File: src/rtl/peridot_csr_swi_mbx_pkg.sv
// peridot_csr_swi_mbx_pkg: register map and bit positions shared by the CSR/mailbox block
package peridot_csr_swi_mbx_pkg;
  typedef enum logic [2:0] {
    A_CLASSID,
    A_TIMECODE,
    A_CTRL,
    A_SWI_SET,
    A_SWI_CLR,
    A_SWI_MASK,
    A_MBX_DATA,
    A_MBX_STAT
  } reg_addr_e;
  localparam int unsigned CTRL_RST   = 8;
  localparam int unsigned CTRL_KEY   = 16;
  localparam int unsigned STAT_NIE   = 31;
  localparam int unsigned STAT_FULL  = 30;
  localparam int unsigned STAT_EMPTY = 29;
  localparam int unsigned STAT_OVF   = 28;
  localparam int unsigned STAT_UDF   = 27;
  localparam int unsigned STAT_FLUSH = 16;
endpackage

File: src/rtl/peridot_mbx_fifo.sv
// peridot_mbx_fifo: show-ahead register FIFO; flush wins over push, pushes when full and pops when empty are ignored
module peridot_mbx_fifo #(
  parameter int DEPTH = 16
) (
  input  logic                     clock_sig,
  input  logic                     reset_sig,
  input  logic                     push_i,
  input  logic                     pop_i,
  input  logic                     flush_i,
  input  logic [31:0]              din_i,
  output logic [31:0]              head_o,
  output logic [$clog2(DEPTH):0]   level_o,
  output logic                     full_o,
  output logic                     empty_o,
  output logic                     empty_nx_o
);
  localparam int AW = $clog2(DEPTH);
  localparam logic [AW:0] ONE = (AW+1)'(1);
  localparam logic [AW:0] FULL_LVL = (AW+1)'(DEPTH);
  logic [31:0] mem_q [DEPTH];
  logic [AW:0] wptr_q, wptr_d, rptr_q, rptr_d;
  logic do_push;
  assign level_o = wptr_q - rptr_q;
  assign full_o = level_o == FULL_LVL;
  assign empty_o = wptr_q == rptr_q;
  assign head_o = mem_q[rptr_q[AW-1:0]];
  assign do_push = push_i & ~full_o & ~flush_i;
  assign wptr_d = do_push ? wptr_q + ONE : wptr_q;
  assign rptr_d = flush_i ? wptr_q : (pop_i & ~empty_o) ? rptr_q + ONE : rptr_q;
  assign empty_nx_o = wptr_d == rptr_d;
  always_ff @(posedge clock_sig or posedge reset_sig) begin
    if (reset_sig) begin
      wptr_q <= '0;
      rptr_q <= '0;
    end else begin
      wptr_q <= wptr_d;
      rptr_q <= rptr_d;
    end
  end
  // storage is deliberately left unreset; the pointers alone define validity
  always_ff @(posedge clock_sig) begin
    if (do_push) mem_q[wptr_q[AW-1:0]] <= din_i;
  end
endmodule

File: src/rtl/peridot_csr_swi_mbx.sv
// peridot_csr_swi_mbx: Avalon-MM CSR block with software interrupts, keyed CPU reset,
// LED control and a 32-bit mailbox FIFO with a level interrupt.
module peridot_csr_swi_mbx
  import peridot_csr_swi_mbx_pkg::*;
#(
  parameter int          SWI_CHANNELS  = 4,
  parameter int          MBX_DEPTH     = 16,
  parameter int          LED_WIDTH     = 4,
  parameter logic [31:0] CLASSID       = 32'h72A00000,
  parameter logic [31:0] TIMECODE      = 32'd1234567890,
  parameter logic [15:0] CPURESET_KEY  = 16'hdead,
  parameter bit          CPURESET_INIT = 1'b0
) (
  input  logic                 clock_sig,
  input  logic                 reset_sig,
  input  logic [2:0]           avs_address,
  input  logic                 avs_read,
  input  logic                 avs_write,
  input  logic [31:0]          avs_writedata,
  output logic [31:0]          avs_readdata,
  output logic                 ins_irq,
  output logic                 coe_cpureset,
  output logic [LED_WIDTH-1:0] coe_led
);
  localparam int LW = $clog2(MBX_DEPTH);
  reg_addr_e addr;
  logic [LED_WIDTH-1:0] led_q, led_d;
  logic [SWI_CHANNELS-1:0] pend_q, pend_d, mask_q, mask_d;
  logic cpurst_q, cpurst_d, nie_q, nie_d, ovf_q, ovf_d, udf_q, udf_d, irq_q, irq_d;
  logic push, pop_req, flush, full, empty, empty_nx, key_ok, unused;
  logic [31:0] head;
  logic [LW:0] level;
  assign addr = reg_addr_e'(avs_address);
  assign key_ok = CPURESET_KEY == 16'h0 || avs_writedata[CTRL_KEY +: 16] == CPURESET_KEY;
  assign push = avs_write && addr == A_MBX_DATA;
  // a simultaneous write wins, so the pop side effect is dropped
  assign pop_req = avs_read && !avs_write && addr == A_MBX_DATA;
  assign flush = avs_write && addr == A_MBX_STAT && avs_writedata[STAT_FLUSH];
  assign unused = ^avs_writedata;
  assign ins_irq = irq_q;
  assign coe_cpureset = cpurst_q;
  assign coe_led = led_q;
  peridot_mbx_fifo #(.DEPTH(MBX_DEPTH)) u_fifo (
    .clock_sig  (clock_sig),
    .reset_sig  (reset_sig),
    .push_i     (push),
    .pop_i      (pop_req),
    .flush_i    (flush),
    .din_i      (avs_writedata),
    .head_o     (head),
    .level_o    (level),
    .full_o     (full),
    .empty_o    (empty),
    .empty_nx_o (empty_nx)
  );
  always_comb begin
    led_d = led_q;
    cpurst_d = cpurst_q;
    pend_d = pend_q;
    mask_d = mask_q;
    nie_d = nie_q;
    ovf_d = ovf_q | (push & full);
    udf_d = udf_q | (pop_req & empty);
    if (avs_write) begin
      case (addr)
        A_CTRL: begin
          led_d = avs_writedata[LED_WIDTH-1:0];
          cpurst_d = key_ok ? avs_writedata[CTRL_RST] : cpurst_q;
        end
        A_SWI_SET: pend_d = pend_q | avs_writedata[SWI_CHANNELS-1:0];
        A_SWI_CLR: pend_d = pend_q & ~avs_writedata[SWI_CHANNELS-1:0];
        A_SWI_MASK: mask_d = avs_writedata[SWI_CHANNELS-1:0];
        A_MBX_STAT: begin
          nie_d = avs_writedata[STAT_NIE];
          ovf_d = ovf_q & ~avs_writedata[STAT_OVF];
          udf_d = udf_q & ~avs_writedata[STAT_UDF];
        end
        default: ;
      endcase
    end
    // built from next-state values so the irq lands one clock after its cause
    irq_d = |(pend_d & mask_d) | (nie_d & ~empty_nx);
  end
  always_ff @(posedge clock_sig or posedge reset_sig) begin
    if (reset_sig) begin
      led_q <= '0;
      cpurst_q <= CPURESET_INIT;
      pend_q <= '0;
      mask_q <= '0;
      nie_q <= 1'b0;
      ovf_q <= 1'b0;
      udf_q <= 1'b0;
      irq_q <= 1'b0;
    end else begin
      led_q <= led_d;
      cpurst_q <= cpurst_d;
      pend_q <= pend_d;
      mask_q <= mask_d;
      nie_q <= nie_d;
      ovf_q <= ovf_d;
      udf_q <= udf_d;
      irq_q <= irq_d;
    end
  end
  always_comb begin
    avs_readdata = '0;
    case (addr)
      A_CLASSID: avs_readdata = CLASSID;
      A_TIMECODE: avs_readdata = TIMECODE;
      A_CTRL: begin
        avs_readdata[CTRL_RST] = cpurst_q;
        avs_readdata[LED_WIDTH-1:0] = led_q;
      end
      A_SWI_SET, A_SWI_CLR: avs_readdata[SWI_CHANNELS-1:0] = pend_q;
      A_SWI_MASK: avs_readdata[SWI_CHANNELS-1:0] = mask_q;
      A_MBX_DATA: avs_readdata = empty ? '0 : head;
      A_MBX_STAT: begin
        avs_readdata[STAT_NIE] = nie_q;
        avs_readdata[STAT_FULL] = full;
        avs_readdata[STAT_EMPTY] = empty;
        avs_readdata[STAT_OVF] = ovf_q;
        avs_readdata[STAT_UDF] = udf_q;
        avs_readdata[8:0] = 9'(level);
      end
      default: ;
    endcase
  end
endmodule

File: config.mk
export PLATFORM = asap7
export DESIGN_NAME = peridot_csr_swi_mbx
export DESIGN_NICKNAME = d
export VERILOG_FILES = /design/src/rtl/peridot_csr_swi_mbx_pkg.sv /design/src/rtl/peridot_mbx_fifo.sv /design/src/rtl/peridot_csr_swi_mbx.sv
export SDC_FILE = /design/constraint.sdc
export NUM_CORES = 1
export LEC_CHECK = 0
export BUFFER_PORTS_ARGS = -buffer_cell BUFx2_ASAP7_75t_R
export CORE_UTILIZATION = 63
export CORNER = TC
export DETAILED_ROUTE_END_ITERATION = 10
export HOLD_SLACK_MARGIN = 15.0
export PLACE_DENSITY = 0.79
export SYNTH_ARGS = -nofsm -noshare
export SYNTH_HDL_FRONTEND = slang
export SYNTH_SLANG_ARGS = --single-unit
export TNS_END_PERCENT = 100
File: constraint.sdc
# times in ps, capacitances in fF
create_clock -name clock_sig -period 760 [get_ports clock_sig]
set_input_delay 38 -clock clock_sig [delete_from_list [all_inputs] [get_ports clock_sig]]
set_output_delay 38 -clock clock_sig [all_outputs]
set_load 2 [all_outputs]
==> flow_summary_export.csv, run 1 <==
group,metric,value,unit
yosys,async_reset_ff_share,5.01,%
cts,clock_latency,104,ps
cts,clockRootBuffer,"BUFx8",
pwr,switching_share,32.9,%
routing,drtIter0Drc,888,
cts,cts_setup_buffers,0,
yosys,ys_seq_area_share,42.2,%
routing,remaining_drc_errors,0,
place,dp_hpwl,5.05,mm
run,maxCapViolations,0,
hold_path,min_path_type,"in -> reg",
sta,setup_ws,12.1,ps
sta,fmax,1340,MHz
floorplan,die-width,26.5,um
layout,area_growth,4.99,%
yosys,synth_top_area_share,39.5,%
routing,top_layer_used,"M5",
grt,grt_max_degree,195,
yosys,syn-cell-area,378,um2
floorplan,std_cell_rows,90,
critical_path,cp.required,722,ps
routing,via_per_inst,8.39,
pwr,p_sw,0.00120,W
place,place_congestion,0.586,
critical_path,cp_max_fo,162,
pwr,power.leakage,371,nW
floorplan,initial_core_util,63.7,%
pwr,seq_power_share,40.2,%
yosys,syn_inst,3047,
critical_path,worstPathArrival,710,ps
floorplan,die-area,703,um2
pwr,p_int,0.00245,W
pwr,total_power,0.00366,W
yosys,ys_types,37,
layout,n_fill_cell,3016,
yosys,synth_top_area_cell,"DFFHQNx1",
routing,ant_nets,0,
sta,tns,0,ps
sta,min_period,748,ps
cts,ctsResizeCount,0,
routing,drtPass1Iterations,5,
sta,hold_viol_final,0,
pwr,pwr_density_cell,9200,nW/um2
critical_path,worstSetupPathType,"reg -> out",
sta,skew,12.6,ps
sta,finalMaxSlewViolations,0,
grt,grt_overflow_total,0,
sta,worst_pin_slew,317,ps
grt,grt_pass1_wl,13.5,mm
place,pre_cts_slack,180,ps
floorplan,fp.dieH,26.5,um
layout,diodes,0,
routing,wl_m2,3.12,mm
sta,slew_headroom,1.07,%
layout,finalNetCount,3123,
cts,cts_buffers,29,
yosys,syn_area_per_cell,0.124,um2
critical_path,end_kind,"output pin",
place,port_buffers,76,
yosys,synth.area.top_cells,"DFFHQNx1, AO21x1, NAND2x1, OA211x2, OA21x2",
yosys,yosys_most_used_dff,"DFFHQNx1",
sta,grt_setup_unrepaired,"false",
pwr,power_frac_comb,42.5,%
cts,htreeDepth,1,
floorplan,core_area,594,um2
routing,route.m3.wl,4.39,mm
grt,grt_util_all_layers,15.1,%
pwr,clock_power_share,17.3,%
run_status,outcome,"completed",
routing,wire_per_inst,2.75,um
routing,wl,9.03,mm
cts,clkTransAtPathRegs,20,ps
routing,vias,27545,
yosys,ys_warn_count,1,
sta,finalSetupViolCount,0,
floorplan,io_pins,77,
critical_path,startpoint_type,"register",
grt,grt_pass1_vias,24101,
layout,layout-drive-gt1-share,33.0,%
yosys,synth_seq_cells,539,
yosys,post-synth-top-count-cell,"DFFHQNx1",
sta,post-route-period-util,98.4,%
routing,m4_length,1.34,mm
cts,clock_sinks,539,
yosys,netlist_top_cells_count,"DFFHQNx1, AO21x1, NAND2x1",
cts,ctsLongestPathBuffers,3,
pwr,irDropWorstVdd,3780,uV
cts,tritoncts,"done",
## layer usage
| metal | vias to the layer above | GRT usage (%) |
|---|---|---|
| M1 | 10126 | - |
| M2 | 15038 | 37.2 |
| M3 | 2209 | 31.1 |
| M4 | 172 | 2.66 |
| M5 | 0 | 2.25 |
| M6 | 0 | 0 |
| M7 | - | 0 |
## cells in the final DEF (no fill, tap or decap), drive strengths merged
master     Yosys  routed
NOR2         161     161
OA22           1       1
AO221          9       9
DFFHQN       512     512
AND3          57      57
BUF          272     297
OA31           1       1
AND5           4       4
INV          276     282
AO21         433     433
FA             2       2
OA211        238     238
TIEHI          1      27
NAND2        421     421
AOI21          3       3
AND2         169     169
OAI21         12      12
AO32           4       4
OR2           36      36
XOR2           3       3
AOI22          4       4
OA222          1       1
OR4           13      13
OAI22          6       6
AO22           2       2
AND4           8       8
OA21         250     250
DFFASRHQN     27      27
OR5            6       6
OR3          101     101
XNOR2         14      14
## power by group through the flow
stage	sequential [W]	clock, W	combinational (W)
finish	0.00147	0.000633	0.00155
floorplan	0.00148	0	0.00137
global placement	0.00150	0	0.00149
detailed placement	0.00150	0	0.00150
CTS	0.00147	0.000632	0.00153
global route	0.00148	0.000653	0.00160
## critical path, cell delays in order (launching register included)
cell and delay (ps):
DFFASRHQNx1 69, BUFx10 51, BUFx24 55, BUFx10 88, OA211x2 64, OR3x1 29
OA211x2 36, AO21x1 35, AO21x1 27, BUFx2 22
## state kept, by name, indices dropped and copies added (netlist names)
signal / flops
ovf_q: 1
u_fifo.wptr_q: 5
pend_q: 4
mask_q: 4
coe_cpureset: 1
nie_q: 1
u_fifo.rptr_q: 5
udf_q: 1
ins_irq: 1
coe_led: 4
u_fifo.mem_q: 512
## final cells by class
cell class / count / area [um2] / share of cell area, %
tap: 180 / 5.25 / 1.32
clock inverter: 6 / 0.627 / 0.158
clock buffer: 47 / 12.0 / 3.02
tie: 27 / 1.18 / 0.297
timing repair buffer: 250 / 20.4 / 5.13
inverter: 276 / 12.1 / 3.05
sequential: 539 / 160 / 40.2
multi-input combinational: 1959 / 186 / 46.9
## final timing paths
| check | cells past startpoint | slack, ps | end | start |
|---|---|---|---|---|
| worst min-delay path | 5 | 20 | u_fifo.mem_q[11][8] | avs_writedata[8] |
| worst max-delay path | 9 | 12 | avs_readdata[6] | u_fifo.rptr_q[0] |
| min in group asynchronous | 4 | 24 | pend_q[1] | reset_sig |
| worst max register to register | 11 | 154 | u_fifo.mem_q[9][14] | u_fifo.wptr_q[1] |
| max in group asynchronous | 4 | 683 | coe_led[1] | reset_sig |
| worst min register to register | 2 | 65 | u_fifo.mem_q[3][6] | u_fifo.mem_q[3][6] |
## cell families (layout without fill, tap and decap cells)
family | after synthesis | in the layout | synth area share [%]
other cells | 1 | 27 | 0.0116
simple gates | 976 | 976 | 22.7
fa+ha+maj | 2 | 2 | 0.108
buf+inv | 548 | 579 | 8.63
xor+xnor | 17 | 17 | 0.721
flops | 539 | 539 | 42.2
compound gates | 964 | 964 | 25.6
## repair_timing
action                                  in CTS  in global routing
hold buffers                               127                  0
endpoints found under the setup margin       0                  0
endpoints found under the hold margin      552                  0
## metrics by stage
stage	hold slack [ps]	instance area, um2	instances	utilization, %
after CTS	15.7	397	3283	66.8
final	19.7	397	3284	66.8
after global routing	17.0	397	3284	66.8
after floorplan	46.2	380	3073	-
after global placement	64.5	375	3103	63.1
after detailed placement	64.5	375	3103	63.1
Power figures use the tool's default switching activity.
==> run 2: changes to the inputs <==
--- a/config.mk
+++ b/config.mk
@@ -6,11 +6,12 @@
 export NUM_CORES = 1
 export LEC_CHECK = 0
 export BUFFER_PORTS_ARGS = -buffer_cell BUFx2_ASAP7_75t_R
-export CORE_UTILIZATION = 63
+export CORE_UTILIZATION = 64
 export CORNER = TC
+export CTS_BUF_LIST = BUFx4_ASAP7_75t_R
 export DETAILED_ROUTE_END_ITERATION = 10
 export HOLD_SLACK_MARGIN = 15.0
-export PLACE_DENSITY = 0.79
+export PLACE_DENSITY = 0.8
 export SYNTH_ARGS = -nofsm -noshare
 export SYNTH_HDL_FRONTEND = slang
 export SYNTH_SLANG_ARGS = --single-unit
==> run 2 against run 1 <==
Effect of this change: die area fell by 1.4%; utilization rose by 1.8 points; clock skew fell by 4.1 ps; sequential share of layout area fell by 0.28 points; clock power fell by 1%; via count rose by 1.4%; sequential cell count did not move; clock-buffer cell count rose by 88; power barely moved; largest cell class unchanged.
==> flow_summary_export.csv, run 2 (synthesis gave the netlist of run 1 again) <==
group,metric,value,unit
pwr,switching_share,33.0,%
cts,clock_latency,110,ps
pwr,power_frac_comb,42.4,%
routing,remaining_drc_errors,0,
sta,grt_setup_unrepaired,"false",
critical_path,startpoint_type,"register",
sta,post-route-period-util,94.8,%
routing,drtIter0Drc,854,
grt,grt_max_degree,166,
place,dp_hpwl,5.01,mm
floorplan,fp.dieH,26.3,um
cts,holdBufCountCts,147,
sta,worst_pin_slew,312,ps
cts,tritoncts,"done",
sta,skew,8.50,ps
run_status,outcome,"completed",
sta,finalSetupViolCount,0,
floorplan,die-width,26.3,um
critical_path,slowest_stage,"BUFx10",
cts,clockRootBuffer,"BUFx4",
layout,largest_register_ffs,512,
layout,area_growth,5.73,%
place,place_congestion,0.577,
cts,clkTransAtPathRegs,18,ps
routing,via_per_inst,8.22,
grt,grt_util_all_layers,15.1,%
pwr,pwr_density_cell,9140,nW/um2
cts,ctsLongestPathBuffers,3,
layout,fin_cells,3399,
sta,min_period,721,ps
sta,finalMaxSlewViolations,0,
pwr,power.leakage,368,nW
floorplan,die-area,692,um2
pwr,p_int,0.00245,W
layout,layout-drive-gt1-share,35.4,%
critical_path,cp-startpoint,"u_fifo.rptr_q[0]",
layout,n_fill_cell,2913,
routing,wire_per_inst,2.62,um
hold_path,min_path_type,"in -> reg",
grt,grt_pass1_wl,13.5,mm
floorplan,std_cell_rows,89,
critical_path,critPathBufInv,3,
layout,final_cell_mix,"DFFHQNx1, AO21x1, NAND2x1",
grt,grt_overflow_total,0,
sta,slew_headroom,2.65,%
floorplan,initial_core_util,64.9,%
critical_path,worstPathArrival,683,ps
critical_path,end_kind,"output pin",
critical_path,reg2reg_from,"u_fifo.wptr_q[1]",
run,maxCapViolations,0,
sta,tns,0,ps
grt,grt_pass1_vias,24751,
place,port_buffers,76,
place,dpl.cell_count,3097,
cts,clock_sinks,539,
pwr,seq_power_share,40.5,%
sta,holdWs,23.0,ps
pwr,irDropWorstVdd,3910,uV
critical_path,worstSetupPathType,"reg -> out",
routing,drtPass1Iterations,4,
layout,diodes,0,
floorplan,io_pins,77,
critical_path,cp.required,722,ps
routing,vias,27933,
cts,htreeDepth,3,
hold_path,hold_path.startpoint,"avs_writedata[2]",
sta,fmax,1390,MHz
floorplan,core_area,583,um2
critical_path,max_stage_delay,89,ps
critical_path,cp_max_fo,165,
critical_path,crit_chain,"BUFx3, BUFx10, NAND2x1, OA211x2, OR3x1, OA211x2, AO21x1, AO21x1, BUFx2",
layout,layout_commonest_cell,"DFFHQNx1",
pwr,p_sw,0.00121,W
pwr,clock_power_share,17.1,%
routing,ant_nets,0,
routing,wl,8.91,mm
cts,ctsResizeCount,0,
pwr,total_power,0.00366,W
layout,finalNetCount,3204,
critical_path,critPathTopFamily,"buffers and inverters",
sta,hold_viol_final,0,
cts,cts_setup_buffers,0,
cts,cts_buffers,93,
## run 2: changes by cell type in the layout (fill, tap and decap cells not counted), sizes merged
| cell | before | now |
|---|---|---|
| INV | 282 | 294 |
| BUF | 297 | 402 |
## run 2: power groups by stage
stage	clock, W	combinational (W)	sequential [W]
2_1_floorplan	0	0.00137	0.00148
3_3_place_gp	0	0.00148	0.00151
3_5_place_dp	0	0.00149	0.00151
4_1_cts	0.000623	0.00152	0.00148
5_1_grt	0.000652	0.00160	0.00149
6_report	0.000625	0.00155	0.00148
## run 2: final cells by class
cell class	instances	area [um2]	share of cell area, %
multi-input cells	1959	186	46.5
clock buffers	135	13.8	3.44
well taps	178	5.19	1.30
inverters	276	12.1	3.03
tie cells	27	1.18	0.295
flip-flops and latches	539	160	39.9
clock inverters	18	1.12	0.281
repair buffers	267	21.0	5.24
## run 2: worst min-delay path, stage by stage
cell	delay, ps
BUFx2	15
BUFx2	18
BUFx2	29
OR2x2	28
OA21x2	16
## run 2: routing by layer
metal / wire [um] / global-route usage [%] / vias to the layer above
M3: 4340 / 31.0 / 2252
M6: 5 / 0 / 0
M7: 0 / 0 / -
M4: 1350 / 3.72 / 260
M1: - / - / 10324
M5: 200 / 2.76 / 6
M2: 3020 / 36.2 / 15091
## run 2: stage by stage
| step | util (%) | worst slack, ps | instance area [um2] |
|---|---|---|---|
| 2_1_floorplan | - | 159 | 380 |
| 3_3_place_gp | 64.2 | 120 | 374 |
| 3_5_place_dp | 64.2 | 103 | 374 |
| 4_1_cts | 68.6 | 81.8 | 400 |
| 5_1_grt | 68.7 | 36.9 | 400 |
| 6_report | 68.7 | 39.2 | 400 |
## run 2: final timing paths
path / end / slack, ps / depth (start not counted)
worst max-delay path: avs_readdata[20] / 39 / 9
worst max register to register: u_fifo.mem_q[5][11] / 89 / 10
min in group asynchronous: pend_q[0] / 25 / 5
worst min register to register: u_fifo.mem_q[3][7] / 65 / 2
worst min-delay path: u_fifo.mem_q[11][2] / 23 / 5
max in group asynchronous: mask_q[3] / 636 / 6
==> run 3: changes to the inputs <==
==> constraint.sdc (replaced) <==
# times in ps, capacitances in fF
create_clock -name clock_sig -period 760 [get_ports clock_sig]
set_input_delay 38 -clock clock_sig [delete_from_list [all_inputs] [get_ports clock_sig]]
set_output_delay 38 -clock clock_sig [all_outputs]
set_load 1 [all_outputs]
==> run 3 against run 2 <==
Effect of this change: the run now ends with slew limit unresolved; utilization is 0.26 points lower; sequential power about the same; register-to-register slack is essentially flat; clock skew increased by 0.14 ps; maximum frequency down 0.22%; cell count is 0.59% lower; highest routed layer unchanged.
==> flow_summary_export.csv, run 3 (synthesis gave the netlist of run 1 again) <==
group,metric,value,unit
cts,clkTransAtPathRegs,19,ps
layout,final_cell_mix,"DFFHQNx1, AO21x1, NAND2x1",
critical_path,worstSetupPathType,"reg -> out",
sta,grt_setup_unrepaired,"false",
run_status,outcome,"complete, but fails checks",
hold_path,min_path_type,"in -> reg",
routing,drtIter0Drc,653,
floorplan,core_area,583,um2
run_status,violations,"slew limit",
layout,layout_commonest_cell,"DFFHQNx1",
run,maxCapViolations,0,
critical_path,crit_chain,"BUFx3, BUFx3, NAND2x1, OA211x2, OR3x1, OA211x2, AO21x1, AO221x1, BUFx2",
grt,grt_util_all_layers,15.0,%
routing,wl,8.83,mm
layout,post-route-util,68.4,%
layout,finalNetCount,3199,
critical_path,end_kind,"output pin",
cts,ctsLongestPathBuffers,3,
pwr,pwr_density_cell,9080,nW/um2
layout,area_growth,5.33,%
routing,vias,27664,
grt,grt_overflow_total,0,
critical_path,cp-startpoint,"u_fifo.rptr_q[0]",
critical_path,startpoint_type,"register",
place,dp_hpwl,4.96,mm
place,port_buffers,76,
sta,hold_viol_final,0,
sta,finalMaxSlewViolations,43,
floorplan,initial_core_util,64.9,%
cts,clockRootBuffer,"BUFx4",
cts,cts_buffers,92,
grt,grt_pass1_wl,13.3,mm
routing,wire_per_inst,2.61,um
critical_path,reg2reg_from,"u_fifo.wptr_q[1]",
routing,via_per_inst,8.19,
cts,clock_latency,111,ps
routing,ant_nets,0,
place,place_congestion,0.580,
critical_path,max_stage_delay,100,ps
floorplan,fp.dieH,26.3,um
critical_path,slowest_stage,"BUFx3",
floorplan,die-area,692,um2
layout,diodes,0,
grt,grt_max_degree,150,
sta,fmax,1380,MHz
critical_path,rrSetupSlack,91,ps
cts,clock_sinks,539,
layout,layout-drive-gt1-share,35.0,%
routing,drtPass1Iterations,4,
cts,tritoncts,"done",
floorplan,io_pins,77,
sta,worst_pin_slew,330,ps
pwr,irDropWorstVdd,3570,uV
sta,finalSetupViolCount,0,
critical_path,worstPathArrival,684,ps
critical_path,cp_max_fo,78,
grt,grt_pass1_vias,24621,
cts,htreeDepth,3,
floorplan,die-width,26.3,um
critical_path,cp.required,722,ps
sta,tns,0,ps
layout,largest_register_ffs,512,
sta,min_period,722,ps
routing,remaining_drc_errors,0,
critical_path,endpoint,"avs_readdata[27]",
critical_path,reg2reg_to,"u_fifo.mem_q[13][9]",
floorplan,std_cell_rows,89,
sta,slew_headroom,-3.00,%
critical_path,ff2ff_path_depth,10,
sta,post-route-period-util,95.0,%
pwr,power.leakage,366,nW
sta,skew,8.63,ps
-- run 3: cell types whose count changed in the layout (fill, tap and decap cells not counted) --
cell / change
BUFx10: +1
BUFx3: -5
BUFx4: -7
INVx2: -7
INVx3: -1
INVx4: -1
-- run 3: final cells by class --
class	count	area, um2
tie	27	1.18
sequential	539	160
clock buffer	128	13.1
timing repair buffer	263	20.7
inverter	276	12.1
clock inverter	9	0.554
multi-input combinational	1959	186
fill	2931	184
tap	178	5.19
-- run 3: metal layers --
metal / routed length (um) / up-vias / GRT usage (%)
M1: - / 10299 / -
M2: 2990 / 14943 / 35.9
M3: 4290 / 2184 / 30.7
M4: 1340 / 236 / 3.34
M5: 212 / 2 / 3.08
M6: 3 / 0 / 0
M7: 0 / - / 0
-- run 3: repair_timing --
action | CTS | global route
endpoints found under the hold margin | 559 | 3
setup buffers | 0 | 0
setup endpoints to repair | 0 | 0
hold buffers | 147 | 1
gates resized for setup | 0 | 0
-- run 3: report_power, final --
group	total (W)	leakage [nW]	internal [W]	switching, W
registers	0.00148	117	0.00130	0.000178
clock network	0.000597	15.8	0.000300	0.000296
logic	0.00154	233	0.000824	0.000715
-- run 3: worst max-delay path: cells and delay by family, from the launching register on --
kind            cells  cell delay [ps]
buf+inv             3              218
compound gates      4              142
flops               1               61
simple gates        2               47
-- run 3: worst min path at each step --
| stage | startpoint | to | slack (ps) | depth (start not counted) |
|---|---|---|---|---|
| 2_1_floorplan | avs_writedata[29] | u_fifo.mem_q[14][29] | 46 | 1 |
| 3_3_place_gp | u_fifo.mem_q[11][14] | u_fifo.mem_q[11][14] | 64 | 2 |
| 3_5_place_dp | u_fifo.mem_q[11][7] | u_fifo.mem_q[11][7] | 65 | 2 |
| 4_1_cts | avs_write | pend_q[0] | 15 | 6 |
| 5_1_grt | avs_write | mask_q[2] | 15 | 6 |
| 6_report | avs_write | mask_q[2] | 21 | 6 |
-- run 3: stage by stage --
step                      total power (W)  cells  cell area [um2]  hold WS (ps)  setup WS [ps]
final                             0.00362   3379              399          21.4           37.6
after global placement            0.00298   3093              374          64.4            115
after global routing              0.00371   3379              399          15.0           50.6
after detailed placement          0.00299   3093              374          64.6            102
after floorplan                   0.00285   3073              380          46.2            159
after CTS                         0.00358   3377              398          15.2           82.7
